$ cat src/rtl/muldiv_unit.sv
// muldiv_unit -- iterative multiply/divide unit with architectural HI/LO.
//
// Executes MULT, MULTU, DIV and DIVU into HI/LO, and accepts MTHI/MTLO
// writes while idle. Operands are latched as magnitudes (signed ops) or raw
// values (unsigned ops). A RUN phase of WIDTH iterations follows, and then a
// single FIX cycle applies the sign correction and writes HI/LO.
//
// Ports:
//   clk    rising-edge clock
//   rst_n  asynchronous active-low reset
//   start  begin the operation selected by op (sampled only in IDLE)
//   op     00 MULT, 01 MULTU, 10 DIV, 11 DIVU
//   opA    multiplicand / dividend, also MTHI/MTLO write data
//   opB    multiplier / divisor
//   mthi   write opA into HI (IDLE only)
//   mtlo   write opA into LO (IDLE only)
//   busy   high whenever the unit is not IDLE
//   done   one-cycle pulse; HI/LO hold the new result in that cycle
//   hi     HI register
//   lo     LO register
//
// Optional build macro: MULDIV_SINGLE_CYCLE_MUL_EN
//   If defined, MULT/MULTU use the native multiplier in a single RUN cycle.
//   Divide timing does not change, and HI/LO results match the default build.

module muldiv_unit #(
  parameter int unsigned WIDTH = 32
) (
  input  logic             clk,
  input  logic             rst_n,
  input  logic             start,
  input  logic [1:0]       op,
  input  logic [WIDTH-1:0] opA,
  input  logic [WIDTH-1:0] opB,
  input  logic             mthi,
  input  logic             mtlo,
  output logic             busy,
  output logic             done,
  output logic [WIDTH-1:0] hi,
  output logic [WIDTH-1:0] lo
);

  localparam int unsigned CW = $clog2(WIDTH + 1);

  typedef enum logic [1:0] {
    IDLE = 2'd0,
    RUN  = 2'd1,
    FIX  = 2'd2
  } state_t;

  state_t             state_q, state_d;
  logic [CW-1:0]      cnt_q, cnt_d;
  logic               is_div_q, is_div_d;
  logic               sign_a_q, sign_a_d;
  logic               sign_b_q, sign_b_d;
  logic [WIDTH-1:0]   a_q, a_d;        // multiplicand magnitude / dividend shifter
  logic [WIDTH-1:0]   b_q, b_d;        // multiplier shifter / divisor magnitude
  logic [WIDTH-1:0]   orig_a_q, orig_a_d;
  logic [2*WIDTH-1:0] acc_q, acc_d;    // product, or {remainder, quotient}
  logic [WIDTH-1:0]   hi_q, hi_d;
  logic [WIDTH-1:0]   lo_q, lo_d;
  logic               done_q, done_d;

  // Datapath temporaries
  logic               signed_op;
  logic [WIDTH-1:0]   mul_addend;
  logic [WIDTH:0]     mul_sum;
  logic [WIDTH:0]     div_trial;
  logic [WIDTH:0]     div_diff;
  logic               div_ge;
  logic [WIDTH-1:0]   div_rem;
  logic [2*WIDTH-1:0] prod_fix;
  logic [WIDTH-1:0]   quot;
  logic [WIDTH-1:0]   rem;
`ifdef MULDIV_SINGLE_CYCLE_MUL_EN
  logic [2*WIDTH-1:0] mul_full;
`endif

  always_comb begin
    state_d   = state_q;
    cnt_d     = cnt_q;
    is_div_d  = is_div_q;
    sign_a_d  = sign_a_q;
    sign_b_d  = sign_b_q;
    a_d       = a_q;
    b_d       = b_q;
    orig_a_d  = orig_a_q;
    acc_d     = acc_q;
    hi_d      = hi_q;
    lo_d      = lo_q;
    done_d    = 1'b0;
    signed_op = ~op[0];

    // Shift-add step: the product's upper half gains the multiplicand when
    // the current multiplier LSB is set, then the whole product shifts right.
    mul_addend = b_q[0] ? a_q : '0;
    mul_sum    = {1'b0, acc_q[2*WIDTH-1:WIDTH]} + {1'b0, mul_addend};

    // Restoring divide step: remainder lives in acc[2W-1:W], quotient bits
    // shift into acc[W-1:0], dividend bits come from the MSB of a_q.
    div_trial = {acc_q[2*WIDTH-1:WIDTH], a_q[WIDTH-1]};
    div_diff  = div_trial - {1'b0, b_q};
    div_ge    = (div_trial >= {1'b0, b_q});
    div_rem   = div_ge ? div_diff[WIDTH-1:0] : div_trial[WIDTH-1:0];

    prod_fix = (sign_a_q ^ sign_b_q) ? -acc_q : acc_q;
    quot     = acc_q[WIDTH-1:0];
    rem      = acc_q[2*WIDTH-1:WIDTH];
`ifdef MULDIV_SINGLE_CYCLE_MUL_EN
    mul_full = {{WIDTH{1'b0}}, a_q} * {{WIDTH{1'b0}}, b_q};
`endif

    unique case (state_q)
      IDLE: begin
        if (start) begin
          state_d  = RUN;
          cnt_d    = '0;
          is_div_d = op[1];
          sign_a_d = signed_op & opA[WIDTH-1];
          sign_b_d = signed_op & opB[WIDTH-1];
          a_d      = (signed_op & opA[WIDTH-1]) ? -opA : opA;
          b_d      = (signed_op & opB[WIDTH-1]) ? -opB : opB;
          orig_a_d = opA;
          acc_d    = '0;
        end else begin
          if (mthi) hi_d = opA;
          if (mtlo) lo_d = opA;
        end
      end

      RUN: begin
        cnt_d = cnt_q + 1'b1;
        if (is_div_q) begin
          acc_d = {div_rem, acc_q[WIDTH-2:0], div_ge};
          a_d   = {a_q[WIDTH-2:0], 1'b0};
        end else begin
          acc_d = {mul_sum, acc_q[WIDTH-1:1]};
          b_d   = {1'b0, b_q[WIDTH-1:1]};
        end
`ifdef MULDIV_SINGLE_CYCLE_MUL_EN
        if (!is_div_q) begin
          acc_d   = mul_full;
          state_d = FIX;
        end else if (cnt_q == CW'(WIDTH - 1)) begin
          state_d = FIX;
        end
`else
        if (cnt_q == CW'(WIDTH - 1)) state_d = FIX;
`endif
      end

      FIX: begin
        state_d = IDLE;
        done_d  = 1'b1;
        if (!is_div_q) begin
          hi_d = prod_fix[2*WIDTH-1:WIDTH];
          lo_d = prod_fix[WIDTH-1:0];
        end else if (b_q == '0) begin
          lo_d = '1;
          hi_d = orig_a_q;
        end else begin
          // Quotient truncates toward zero; remainder follows the dividend.
          lo_d = (sign_a_q ^ sign_b_q) ? -quot : quot;
          hi_d = sign_a_q ? -rem : rem;
        end
      end

      default: state_d = IDLE;
    endcase
  end

  always_ff @(posedge clk or negedge rst_n) begin
    if (!rst_n) begin
      state_q  <= IDLE;
      cnt_q    <= '0;
      is_div_q <= 1'b0;
      sign_a_q <= 1'b0;
      sign_b_q <= 1'b0;
      a_q      <= '0;
      b_q      <= '0;
      orig_a_q <= '0;
      acc_q    <= '0;
      hi_q     <= '0;
      lo_q     <= '0;
      done_q   <= 1'b0;
    end else begin
      state_q  <= state_d;
      cnt_q    <= cnt_d;
      is_div_q <= is_div_d;
      sign_a_q <= sign_a_d;
      sign_b_q <= sign_b_d;
      a_q      <= a_d;
      b_q      <= b_d;
      orig_a_q <= orig_a_d;
      acc_q    <= acc_d;
      hi_q     <= hi_d;
      lo_q     <= lo_d;
      done_q   <= done_d;
    end
  end

  assign busy = (state_q != IDLE);
  assign done = done_q;
  assign hi   = hi_q;
  assign lo   = lo_q;

endmodule

$ cat config.mk
export PLATFORM = asap7
export DESIGN_NAME = muldiv_unit
export DESIGN_NICKNAME = d
export VERILOG_FILES = /design/src/rtl/muldiv_unit.sv
export SDC_FILE = /design/constraint.sdc
export NUM_CORES = 1
export LEC_CHECK = 0
export ABC_CLOCK_PERIOD_IN_PS = 405
export BUFFER_PORTS_ARGS = -buffer_cell BUFx3_ASAP7_75t_R
export CAP_MARGIN = 20
export CELL_PAD_IN_SITES_DETAIL_PLACEMENT = 2
export CELL_PAD_IN_SITES_GLOBAL_PLACEMENT = 2
export CORE_UTILIZATION = 30
export CORNER = BC
export CTS_BUF_LIST = BUFx8_ASAP7_75t_R BUFx16f_ASAP7_75t_R
export CTS_CLUSTER_DIAMETER = 25
export DETAILED_ROUTE_END_ITERATION = 16
export PLACE_DENSITY = 0.69
export RECOVER_POWER = 25
export SLEW_MARGIN = 30
export SYNTH_ARGS = -nofsm -noshare
export SYNTH_HDL_FRONTEND = slang
export SYNTH_SLANG_ARGS = --single-unit
$ cat constraint.sdc
# times in ps, capacitances in fF
create_clock -name clk -period 405 [get_ports clk]
set_input_delay 60.75 -clock clk [delete_from_list [all_inputs] [get_ports clk]]
set_output_delay 60.75 -clock clk [all_outputs]
set_load 5 [all_outputs]
# ---- Word-level counts from Yosys, hierarchy flattened
# Index checks and enable logic that the tools add are counted.
# Widths: inputs -> output; s select.
dict set report totals {
  reg_bits 236
  input_bits 71
  output_inout_bits 66
  elab_cells 79
}
dict set report classes {
  addsub 8
  n_lt_le_gt_ge 1
  eq_ne 10
  mux 32
  n_bitwise 4
  n_reduce_logical 12
}
# operator count
set ops {}
lappend ops {{$mux 32} 18}
lappend ops {{$pmux 32 s2} 4}
lappend ops {{$mux 64} 3}
lappend ops {{$neg 32->32} 4}
lappend ops {{$pmux 64 s2} 1}
lappend ops {{$neg 64->64} 1}
lappend ops {{$add 32x32->33} 1}
lappend ops {{$ge 33x32->1} 1}
lappend ops {{$logic_not 32->1} 1}
lappend ops {{$sub 32x32->32} 1}
lappend ops {{$ne 2x2->1 const B} 7}
lappend ops {{$pmux 6 s2} 1}
lappend ops {{$reduce_and 3->1} 4}
lappend ops {{$add 6x1->6 const B} 1}
lappend ops {{$eq 6x5->1 const B} 1}
lappend ops {{$mux 6} 1}
lappend ops {{$reduce_and 2->1} 3}
lappend ops {{$reduce_bool 2->1} 3}
lappend ops {{$mux 2} 2}
lappend ops {{$pmux 2 s2} 1}
lappend ops {{$and 1x1->1} 2}
lappend ops {{$eq 2x1->1 const B} 1}
lappend ops {{$eq 2x2->1 const B} 1}
lappend ops {{$logic_not 2->1} 1}
lappend ops {{3 further kinds} 3}

# ---- Logic depth before layout (Yosys ltp)
# Gate-level depths: netlist of run 1.
dict set report depth {
  word_depth 5
  ltp_mapped 18
  depth_no_buf 12
}

# ---- Worst setup path after synthesis of run 1
# Ideal clock, no wire load.
dict set report synth_timing {
  path_type {reg-to-reg}
  start {register b_q[0]}
  end {register acc_q[61]}
  setup_time_ps 14.7
  arrival_time_ps 426.8
  required_time_ps 390.3
  slack_ps -36.6
  path_stages_with_launch 19
  n_path_buf 6
  synth_period_minus_slack_ps 441.6
  cell_sequence {DFFASRHQNx1 > BUFx3 > BUFx2 > BUFx2 > BUFx2 > BUFx2 > BUFx2 > OR2x2 > FAx1 > INVx1 > AO21x1 > AO221x1 > AO21x1 > AO21x1 > AOI21x1 > AO221x1 > XOR2x2 > AO32x1 > AO21x1}
}
dict set report synth_between {
  elab_chain_cells 4
  elab_cells_between_ends 7
  classes_between {add/sub (2); order compare (1); mux (4)}
}
# element line
set synth_rtl {}
lappend synth_rtl {{from (decl)} 57} ;# logic [WIDTH-1:0] b_q, b_d;
lappend synth_rtl {{from (signal assigned)} 180} ;# b_q <= '0;
lappend synth_rtl {{from (signal assigned)} 193} ;# b_q <= b_d;
lappend synth_rtl {{$mux 32 (tied with other cells)} 96} ;# mul_addend = b_q[0] ? a_q : '0;
lappend synth_rtl {{$add 32x32->33 or $mux 32 (tied branches)} {97, 104}}
lappend synth_rtl {{$mux 64 (*)} 133} ;# if (is_div_q) begin
lappend synth_rtl {{$pmux 64 s2 (*)} 113} ;# unique case (state_q)
lappend synth_rtl {{to (signal assigned)} 182} ;# acc_q <= '0;
lappend synth_rtl {{to (signal assigned)} 195} ;# acc_q <= acc_d;
lappend synth_rtl {{to (decl)} 59} ;# logic [2*WIDTH-1:0] acc_q, acc_d;
# Every way passes the cells marked *; elsewhere a longest branch is shown, timed or not.
# A chain may end at the register's enable or synchronous reset.

# ---- Worst setup path in the final report of run 1
dict set report layout_timing {
  start {register b_q[0]}
  end {register acc_q[62]}
}
# Same word-level chain as after synthesis.

==> impl_metrics.ini, run 1 <==
[yosys]
yosys_warnings = 1
avgSynthCellArea_um2 = 0.126
synth_top_area_cell = DFFASRHQNx1
yosys_most_used_dff = DFFASRHQNx1
synth_area_leaders = DFFASRHQNx1, XNOR2x2, AO21x1, BUFx2, OA211x2
ys_ff_latch = 236
synth_top_area_share_pct = 27.6
yosysSeqAreaShare_pct = 27.6
synth_area_um2 = 325
async_flop_share_pct = 100
synth_cell_types = 43
syn_inst = 2570

[setup_path]
rrSetupSlack_ps = 24
crit_start = b_q[0]
r2r_start = b_q[0]
path_max_fanout = 33
required_ps = 457
start_kind = flop
worstRegToRegCells = 12
crit_type = flop to flop
cp.arrival_ps = 434
critPathCapture = acc_q[62]
endpoint_kind = flop
r2r-end = acc_q[62]

[finish]
drive_gt1_share_pct = 38.5
area_delta_synth_final_pct = 9.93
antenna_cells = 0
nets = 2925

[drt]
via_per_inst = 8.42
drc = 0
drt_wl_total_um = 10800
drtIter0Drc = 696
detail_route.first_pass.iterations = 5
ant_nets = 0
drt-wirelength-per-cell_um = 3.42
vias = 26600

[sta]
slew_headroom_pct = 37.0
fmax_ghz = 2.62
timing.final.hold_violations = 0
setup_viol = 0
report.final.slew_viol_count = 0
rsz0062_at_grt = false
skew_ps = 9.00
setup_tns_ps = 0
tightest_slew_ps = 201
fin_crit_ps = 381
period_share_pct = 94.2

[floorplanning]
core-area_um2 = 1070
rows = 121
initial_core_util_pct = 30.3
io_pins = 137
dieHeight_um = 34.9
die_width_um = 34.9
die-area_um2 = 1220

[flow_run]
drv_cap = 0

[clocking]
clockBufferDepth = 3
root_buffer = BUFx8
clk_pin_slew_ps = 15
cts_buffers = 17
h-tree-depth = 1
clkLatencyLatePin_ps = 70
cts_tree = done
post_cts_resize_count = 0
clkSinkCount = 236

[pwr]
leakage_nw = 214
vdd_drop_max_mv = 6.31
power_density_nw_per_um2 = 31700
power_mw = 11.3

[global_routing]
grt-ovfl-total = 0
grt_max_degree = 80
grt_pass1_wl_um = 15700
track_usage_pct = 10.3
grt_pass1_vias = 25000

[placement]
place.gp.congestion = 0.610
place_hpwl_um = 8400
portBuffers = 136

[hold_path]
hold_depth = 2
worst_hold_path_type = input port to flop

[status]
status = finished clean
==> registers in the layout (all words and copies together), names as in the netlist <==
register  count
state_q       2
sign_a_q      1
is_div_q      1
lo           32
b_q          32
orig_a_q     32
sign_b_q      1
hi           32
cnt_q         6
done          1
acc_q        64
a_q          32
==> cells in the mapped netlist, types with 5 or more instances <==
library cell,instances
NAND2x1,96
NOR2x1,150
OA31x2,5
AO21x1,308
OR4x1,30
AOI21x1,57
AO32x1,20
AND4x1,54
XNOR2x2,210
OR5x1,14
NAND3x1,6
DFFASRHQNx1,236
OA211x2,132
OAI21x1,29
OA21x2,104
OR3x1,110
OAI22x1,32
AOI211x1,9
MAJx2,33
AO222x2,19
AND5x1,23
XOR2x2,58
OR2x2,57
INVx1,206
AND2x2,155
AO22x1,9
BUFx2,212
AO221x1,33
AND3x1,101
OA22x2,37
==> metal layers <==
metal,global-route usage (%),routed length [um],part of all wire (%)
M2,23.8,4280,40
M3,22.8,5580,52
M4,1.62,707,6.5
M5,1.60,244,2.3
M6,0,0,0
M7,0,0,0
==> through the flow <==
stage          worst slack [ps]  area, um^2  hold slack [ps]  utilization [%]  cells
2_1_floorplan             0.671         335             36.2                -   2805
3_3_place_gp               28.8         350             37.5             32.6   3132
3_5_place_dp               28.4         350             38.3             32.6   3133
4_1_cts                    35.4         357             1.11             33.3   3165
5_1_grt                    17.9         357             1.55             33.3   3166
6_report                   23.6         357             7.86             33.3   3166
==> layout make-up <==
class	count	area, um^2
Clock buffer	19	5.37
Inverter	208	9.16
Sequential cell	236	89.5
Fill cell	6101	716
Clock inverter	11	1.09
Timing Repair Buffer	243	22.3
Tie cell	236	10.3
Tap cell	303	8.84
Multi-Input combinational cell	1910	210
==> report_power, final <==
group | switching (mW) | total [mW] | leakage (nW) | internal (mW)
combinational | 3.89 | 8.40 | 181 | 4.51
sequential | 0.614 | 2.16 | 27.3 | 1.55
clock | 0.369 | 0.757 | 5.99 | 0.388
total | 4.87 | 11.3 | 214 | 6.45
==> repair_timing <==
| action | 4_1_cts | 5_1_grt |
|---|---|---|
| setup buffers | 0 | 0 |
| setup endpoints to repair | 0 | 0 |
| endpoints found under the hold margin | 20 | 0 |
| hold buffers | 2 | 0 |
==> critical path: stages (launching register included) <==
cell and delay [ps]:
DFFASRHQNx1 63, BUFx6f 32, BUFx6f 26, NOR2x1 17
XNOR2x2 33, AND2x2 20, AND2x2 21, AND2x2 19
AND3x1 13, OR5x1 32, NAND2x1 13, XNOR2x2 22
AO221x1 21
==> how the worst min path moves through the flow <==
stage,slack [ps],start,end
2_1_floorplan,36,orig_a_q[0],orig_a_q[0]
6_report,8,opA[3],orig_a_q[3]
5_1_grt,2,opA[3],orig_a_q[3]
4_1_cts,1,opA[3],orig_a_q[3]
3_3_place_gp,37,orig_a_q[0],orig_a_q[0]
3_5_place_dp,38,orig_a_q[0],orig_a_q[0]
==> cells in the final DEF, fill, tap and decap left out, drive strengths merged <==
cell type	netlist	layout
AO21	308	308
BUF	215	262
DFFASRHQN	236	236
TIEHI	1	236
INV	208	218
XNOR2	210	210
AND2	155	155
NOR2	150	150
OA211	132	132
OR3	115	115
OA21	104	104
AND3	101	101
NAND2	96	96
XOR2	58	58
OR2	57	57
AOI21	57	57
AND4	54	54
OA22	37	37
AO221	33	33
MAJ	33	33
OAI22	32	32
OR4	32	32
OAI21	29	29
AND5	23	23
AO32	20	20
AO222	19	19
OR5	14	14
AO22	9	9
AOI211	9	9
NAND3	6	6
OA31	5	5
AOI221	2	2
AO31	2	2
AO211	2	2
AO33	2	2
OA222	2	2
FA	2	2
CKINVDC	0	1
==> logic make-up after synthesis <==
logic type	synth area share, %
compound gates	27.5
buf+inv	7.67
other cells	0.0135
flops	27.6
fa+ha+maj	1.46
xor+xnor	13.2
simple gates	22.6
Note: power is estimated with default switching activity, not from simulation.
==> run 2, diff against run 1 <==
--- a/config.mk
+++ b/config.mk
@@ -16,7 +16,6 @@
 export CTS_CLUSTER_DIAMETER = 25
 export DETAILED_ROUTE_END_ITERATION = 16
 export PLACE_DENSITY = 0.69
-export RECOVER_POWER = 25
 export SLEW_MARGIN = 30
 export SYNTH_ARGS = -nofsm -noshare
 export SYNTH_HDL_FRONTEND = slang
==> run 2 against run 1 <==
  * Non-clock buffer count stayed put
  * Sequential share of layout area barely moved
  * Register-to-register slack worse by 3 ps
  * Critical endpoint unchanged
  * Highest routed layer unchanged
==> impl_metrics.ini, run 2 (same netlist as run 1, synthesis figures left out) <==
[floorplanning]
die_width_um = 34.9
rows = 121
initial_core_util_pct = 30.3
die-area_um2 = 1220
io_pins = 137
dieHeight_um = 34.9
core-area_um2 = 1070

[sta]
report.final.slew_viol_count = 0
tightest_slew_ps = 197
setup_tns_ps = 0
fin_crit_ps = 385
rsz0062_at_grt = false
slew_headroom_pct = 38.4
setup_viol = 0
period_share_pct = 95.0
fin_ws_ps = 20.4
fmax_ghz = 2.60
skew_ps = 9.25
timing.final.hold_violations = 0

[placement]
placed_area_um2 = 350
portBuffers = 136
dp.cells = 3133
place_hpwl_um = 8400
place.gp.congestion = 0.610
dp_slack_ps = 28.4

[setup_path]
start_kind = flop
required_ps = 457
crit_type = flop to flop
endpoint_kind = flop
cp.arrival_ps = 437
path_max_fanout = 33

[clocking]
clockBufferDepth = 3
root_buffer = BUFx8
clk_pin_slew_ps = 15
clkLatencyLatePin_ps = 71
cts_tree = done
h-tree-depth = 1
clkSinkCount = 236
cts_buffers = 17

[finish]
antenna_cells = 0
regArea_um2 = 89.5
fill_cells = 6100
multiInputGateArea_um2 = 210
drive_gt1_share_pct = 38.5
fin_util_pct = 33.3
mostFrequentLayoutCells = AO21x1, DFFASRHQNx1, TIEHIx1, BUFx3, XNOR2x2
area_delta_synth_final_pct = 9.98
nets = 2925
regMostFlops = acc_q
largest_register_ffs = 64
final_area_um2 = 357
layout_commonest_cell = AO21x1
layout.cells.non_filler = 3166

[pwr]
leakage_nw = 214
vdd_drop_max_mv = 6.31
power_density_nw_per_um2 = 31700

[drt]
drc = 0
via_per_inst = 8.42
drt-wirelength-per-cell_um = 3.41
detail_route.first_pass.iterations = 4
vias = 26600
drtIter0Drc = 676
ant_nets = 0
drt_wl_total_um = 10800

[flow_run]
drv_cap = 0

[global_routing]
grt-ovfl-total = 0
grt_pass1_vias = 25000
grt_max_degree = 80
track_usage_pct = 10.3
grt_pass1_wl_um = 15700

[status]
status = finished clean

[hold_path]
worst_hold_path_type = input port to flop
[run 2: cell count changes in the layout (fill, tap and decap cells not counted)]
cell	delta
BUFx3	+3
BUFx6f	+1
BUFx2	-5
BUFx5	+1
[run 2: power breakdown]
part | internal, mW | switching (mW) | total, mW
Clock | 0.388 | 0.369 | 0.757
Combinational | 4.51 | 3.89 | 8.40
Sequential | 1.55 | 0.614 | 2.16
Total | 6.45 | 4.88 | 11.3
[run 2: per-stage QoR]
stage	hold slack, ps	power [mW]
6_report	7.92	11.3
5_1_grt	1.55	11.7
4_1_cts	1.11	11.3
3_5_place_dp	38.3	10.5
3_3_place_gp	37.5	10.4
2_1_floorplan	36.2	9.29
[run 2: per-layer routing]
metal	share of wire (%)	GRT usage [%]	up-vias	wire [um]
M1	-	-	9368	-
M2	40	23.8	15900	4300
M3	52	22.8	1214	5590
M4	6.4	1.62	171	688
M5	2.2	1.60	0	234
M6	0	0	0	0
M7	0	0	-	0
[run 2: layout make-up]
type	instances	area share, %
clock inverters	11	0.306
repair buffers	243	6.30
clock buffers	19	1.50
tie cells	236	2.89
well taps	303	2.47
inverters	208	2.56
multi-input cells	1910	58.9
flip-flops and latches	236	25.1
[run 2: path summary, 6_finish.rpt]
check                             from      endpoint  slack [ps]  depth (start not counted)
max                             b_q[0]     acc_q[62]          20                         12
min                             opA[3]   orig_a_q[3]           8                          2
max reg2reg                     b_q[0]     acc_q[62]          20                         12
min reg2reg                orig_a_q[0]   orig_a_q[0]          38                          1
max in group asynchronous        rst_n  orig_a_q[16]         264                          4
min in group asynchronous        rst_n      cnt_q[4]          10                          2
[run 2: worst max-delay path: stages, from the launching register on]
cell and delay (ps):
DFFASRHQNx1 62, BUFx6f 31, BUFx6f 27, NOR2x1 17, XNOR2x2 33, AND2x2 20, AND2x2 21, AND2x2 19
AND3x1 13, OR5x1 32, NAND2x1 13, XNOR2x2 22, AO221x1 21
[run 2: repair_timing]
item / CTS / global route
hold endpoints to repair: 20 / 0
setup buffers: 0 / 0
hold buffers: 2 / 0
resized for setup: 0 / 0
==> run 3, diff against run 2 <==
--- a/config.mk
+++ b/config.mk
@@ -5,7 +5,7 @@
 export SDC_FILE = /design/constraint.sdc
 export NUM_CORES = 1
 export LEC_CHECK = 0
-export ABC_CLOCK_PERIOD_IN_PS = 405
+export ABC_CLOCK_PERIOD_IN_PS = 420
 export BUFFER_PORTS_ARGS = -buffer_cell BUFx3_ASAP7_75t_R
 export CAP_MARGIN = 20
 export CELL_PAD_IN_SITES_DETAIL_PLACEMENT = 2
@@ -15,7 +15,8 @@
 export CTS_BUF_LIST = BUFx8_ASAP7_75t_R BUFx16f_ASAP7_75t_R
 export CTS_CLUSTER_DIAMETER = 25
 export DETAILED_ROUTE_END_ITERATION = 16
-export PLACE_DENSITY = 0.69
+export HOLD_SLACK_MARGIN = 6.0
+export PLACE_DENSITY = 0.67
 export SLEW_MARGIN = 30
 export SYNTH_ARGS = -nofsm -noshare
 export SYNTH_HDL_FRONTEND = slang
==> constraint.sdc (replaced) <==
# times in ps, capacitances in fF
create_clock -name clk -period 420 [get_ports clk]
set_input_delay 63 -clock clk [delete_from_list [all_inputs] [get_ports clk]]
set_output_delay 63 -clock clk [all_outputs]
set_load 5 [all_outputs]
==> run 3 against run 2 <==
  * Clock power is 7.3% lower
  * Wire length is 2.0% higher
  * Non-clock buffer count is 14 lower
  * Combinational power is 4.2% lower
  * Design area is 0.67% lower
  * Die area stayed put
  * Register-to-register slack better by 26 ps
  * Largest cell class unchanged
  * Highest routed layer unchanged
==> impl_metrics.ini, run 3 (same netlist as run 1, synthesis figures left out) <==
[placement]
dp.cells = 3116
portBuffers = 136
place_hpwl_um = 8490
place.gp.congestion = 0.600
placed_area_um2 = 348
dp_slack_ps = 36.7

[clocking]
cts_setup_buffers = 0
cts_buffers = 16
hold_buffers = 5
clkLatencyLatePin_ps = 71
cts_tree = done
clkSinkCount = 236
post_cts_resize_count = 0
root_buffer = BUFx8
clockBufferDepth = 3
h-tree-depth = 1
clk_pin_slew_ps = 15

[status]
status = finished clean

[sta]
fin_crit_ps = 374
whs_ps = 12.4
report.final.slew_viol_count = 0
fin_ws_ps = 45.9
skew_ps = 9.44
period_share_pct = 89.1
setup_viol = 0
fmax_ghz = 2.67
setup_tns_ps = 0
slew_headroom_pct = 37.3
timing.final.hold_violations = 0
rsz0062_at_grt = false
tightest_slew_ps = 201

[drt]
drtIter0Drc = 669
ant_nets = 0
via_per_inst = 8.48
vias = 26700
drc = 0
drt_wl_total_um = 11000
drt-wirelength-per-cell_um = 3.50
detail_route.first_pass.iterations = 4

[finish]
largest_register_ffs = 64
area_delta_synth_final_pct = 9.25
mostFrequentLayoutCells = AO21x1, DFFASRHQNx1, TIEHIx1, BUFx3, XNOR2x2
regMostFlops = acc_q
drive_gt1_share_pct = 38.1
layout.cells.non_filler = 3150
fin_util_pct = 33.1
nets = 2910
final_area_um2 = 355
layout_commonest_cell = AO21x1
antenna_cells = 0

[global_routing]
track_usage_pct = 10.5
grt_pass1_vias = 24900
grt_max_degree = 87
grt_pass1_wl_um = 15900
grt-ovfl-total = 0

[floorplanning]
rows = 121
die_width_um = 34.9
die-area_um2 = 1220
dieHeight_um = 34.9
initial_core_util_pct = 30.3
core-area_um2 = 1070
io_pins = 137

[setup_path]
rrSetupSlack_ps = 46
r2r_start = b_q[0]
crit_cells = 12
critPathCapture = acc_q[61]
r2r-end = acc_q[61]
cpMaxStageDelayCell = DFFASRHQNx1
endpoint_kind = flop
path_max_fanout = 31
cp.arrival_ps = 427
crit_family = compound AO/OA/AOI/OAI gates
cpPeakStageDelay_ps = 63
start_kind = flop
crit_type = flop to flop
crit_chain = BUFx6f > BUFx6f > NOR2x1 > XNOR2x2 > AND2x2 > AND2x2 > AO221x1 > AO21x1 > AO221x1 > XOR2x2 > AO32x1 > AO21x1
required_ps = 473
worstRegToRegCells = 12
path_buf_inv = 2
crit_start = b_q[0]

[pwr]
leakage_nw = 211
vdd_drop_max_mv = 6.32
power_density_nw_per_um2 = 30600
power_mw = 10.9

[flow_run]
drv_cap = 0

[hold_path]
worst_hold_path_type = input port to flop
-- run 3: cell types whose count changed in the layout (fill, tap and decap cells not counted) --
cell / previous run / this run
BUFx3: 225 / 213
BUFx6f: 13 / 9
BUFx2: 2 / 5
BUFx8: 5 / 3
INVx4: 0 / 2
BUFx16f: 16 / 15
CKINVDCx11: 1 / 0
INVx2: 6 / 5
INVx5: 2 / 3
INVx8: 1 / 0
-- run 3: area by class of cell --
type	instances	area, um^2
Multi-Input combinational cell	1910	210
Clock buffer	17	5.02
Inverter	208	9.16
Tie cell	236	10.3
Timing Repair Buffer	229	20.7
Sequential cell	236	89.5
Fill cell	6106	718
Tap cell	303	8.84
Clock inverter	11	0.787
-- run 3: worst min path at each step --
stage	startpoint	endpoint	slack, ps	cells after the start
after floorplan	orig_a_q[0]	orig_a_q[0]	36	1
after detailed placement	orig_a_q[0]	orig_a_q[0]	38	1
after global routing	opA[6]	orig_a_q[6]	9	2
after CTS	opA[21]	orig_a_q[21]	6	2
final	opA[6]	orig_a_q[6]	12	2
after global placement	orig_a_q[0]	orig_a_q[0]	38	1
-- run 3: routing by layer --
| metal | track usage [%] | routed length (um) |
|---|---|---|
| M2 | 24.3 | 4360 |
| M6 | 0 | 0 |
| M5 | 1.48 | 225 |
| M7 | 0 | 0 |
| M3 | 23.4 | 5760 |
| M4 | 1.50 | 687 |
-- run 3: power by group --
| group | switching, mW | internal (mW) |
|---|---|---|
| Combinational | 3.73 | 4.32 |
| Sequential | 0.614 | 1.49 |
| Clock | 0.353 | 0.349 |
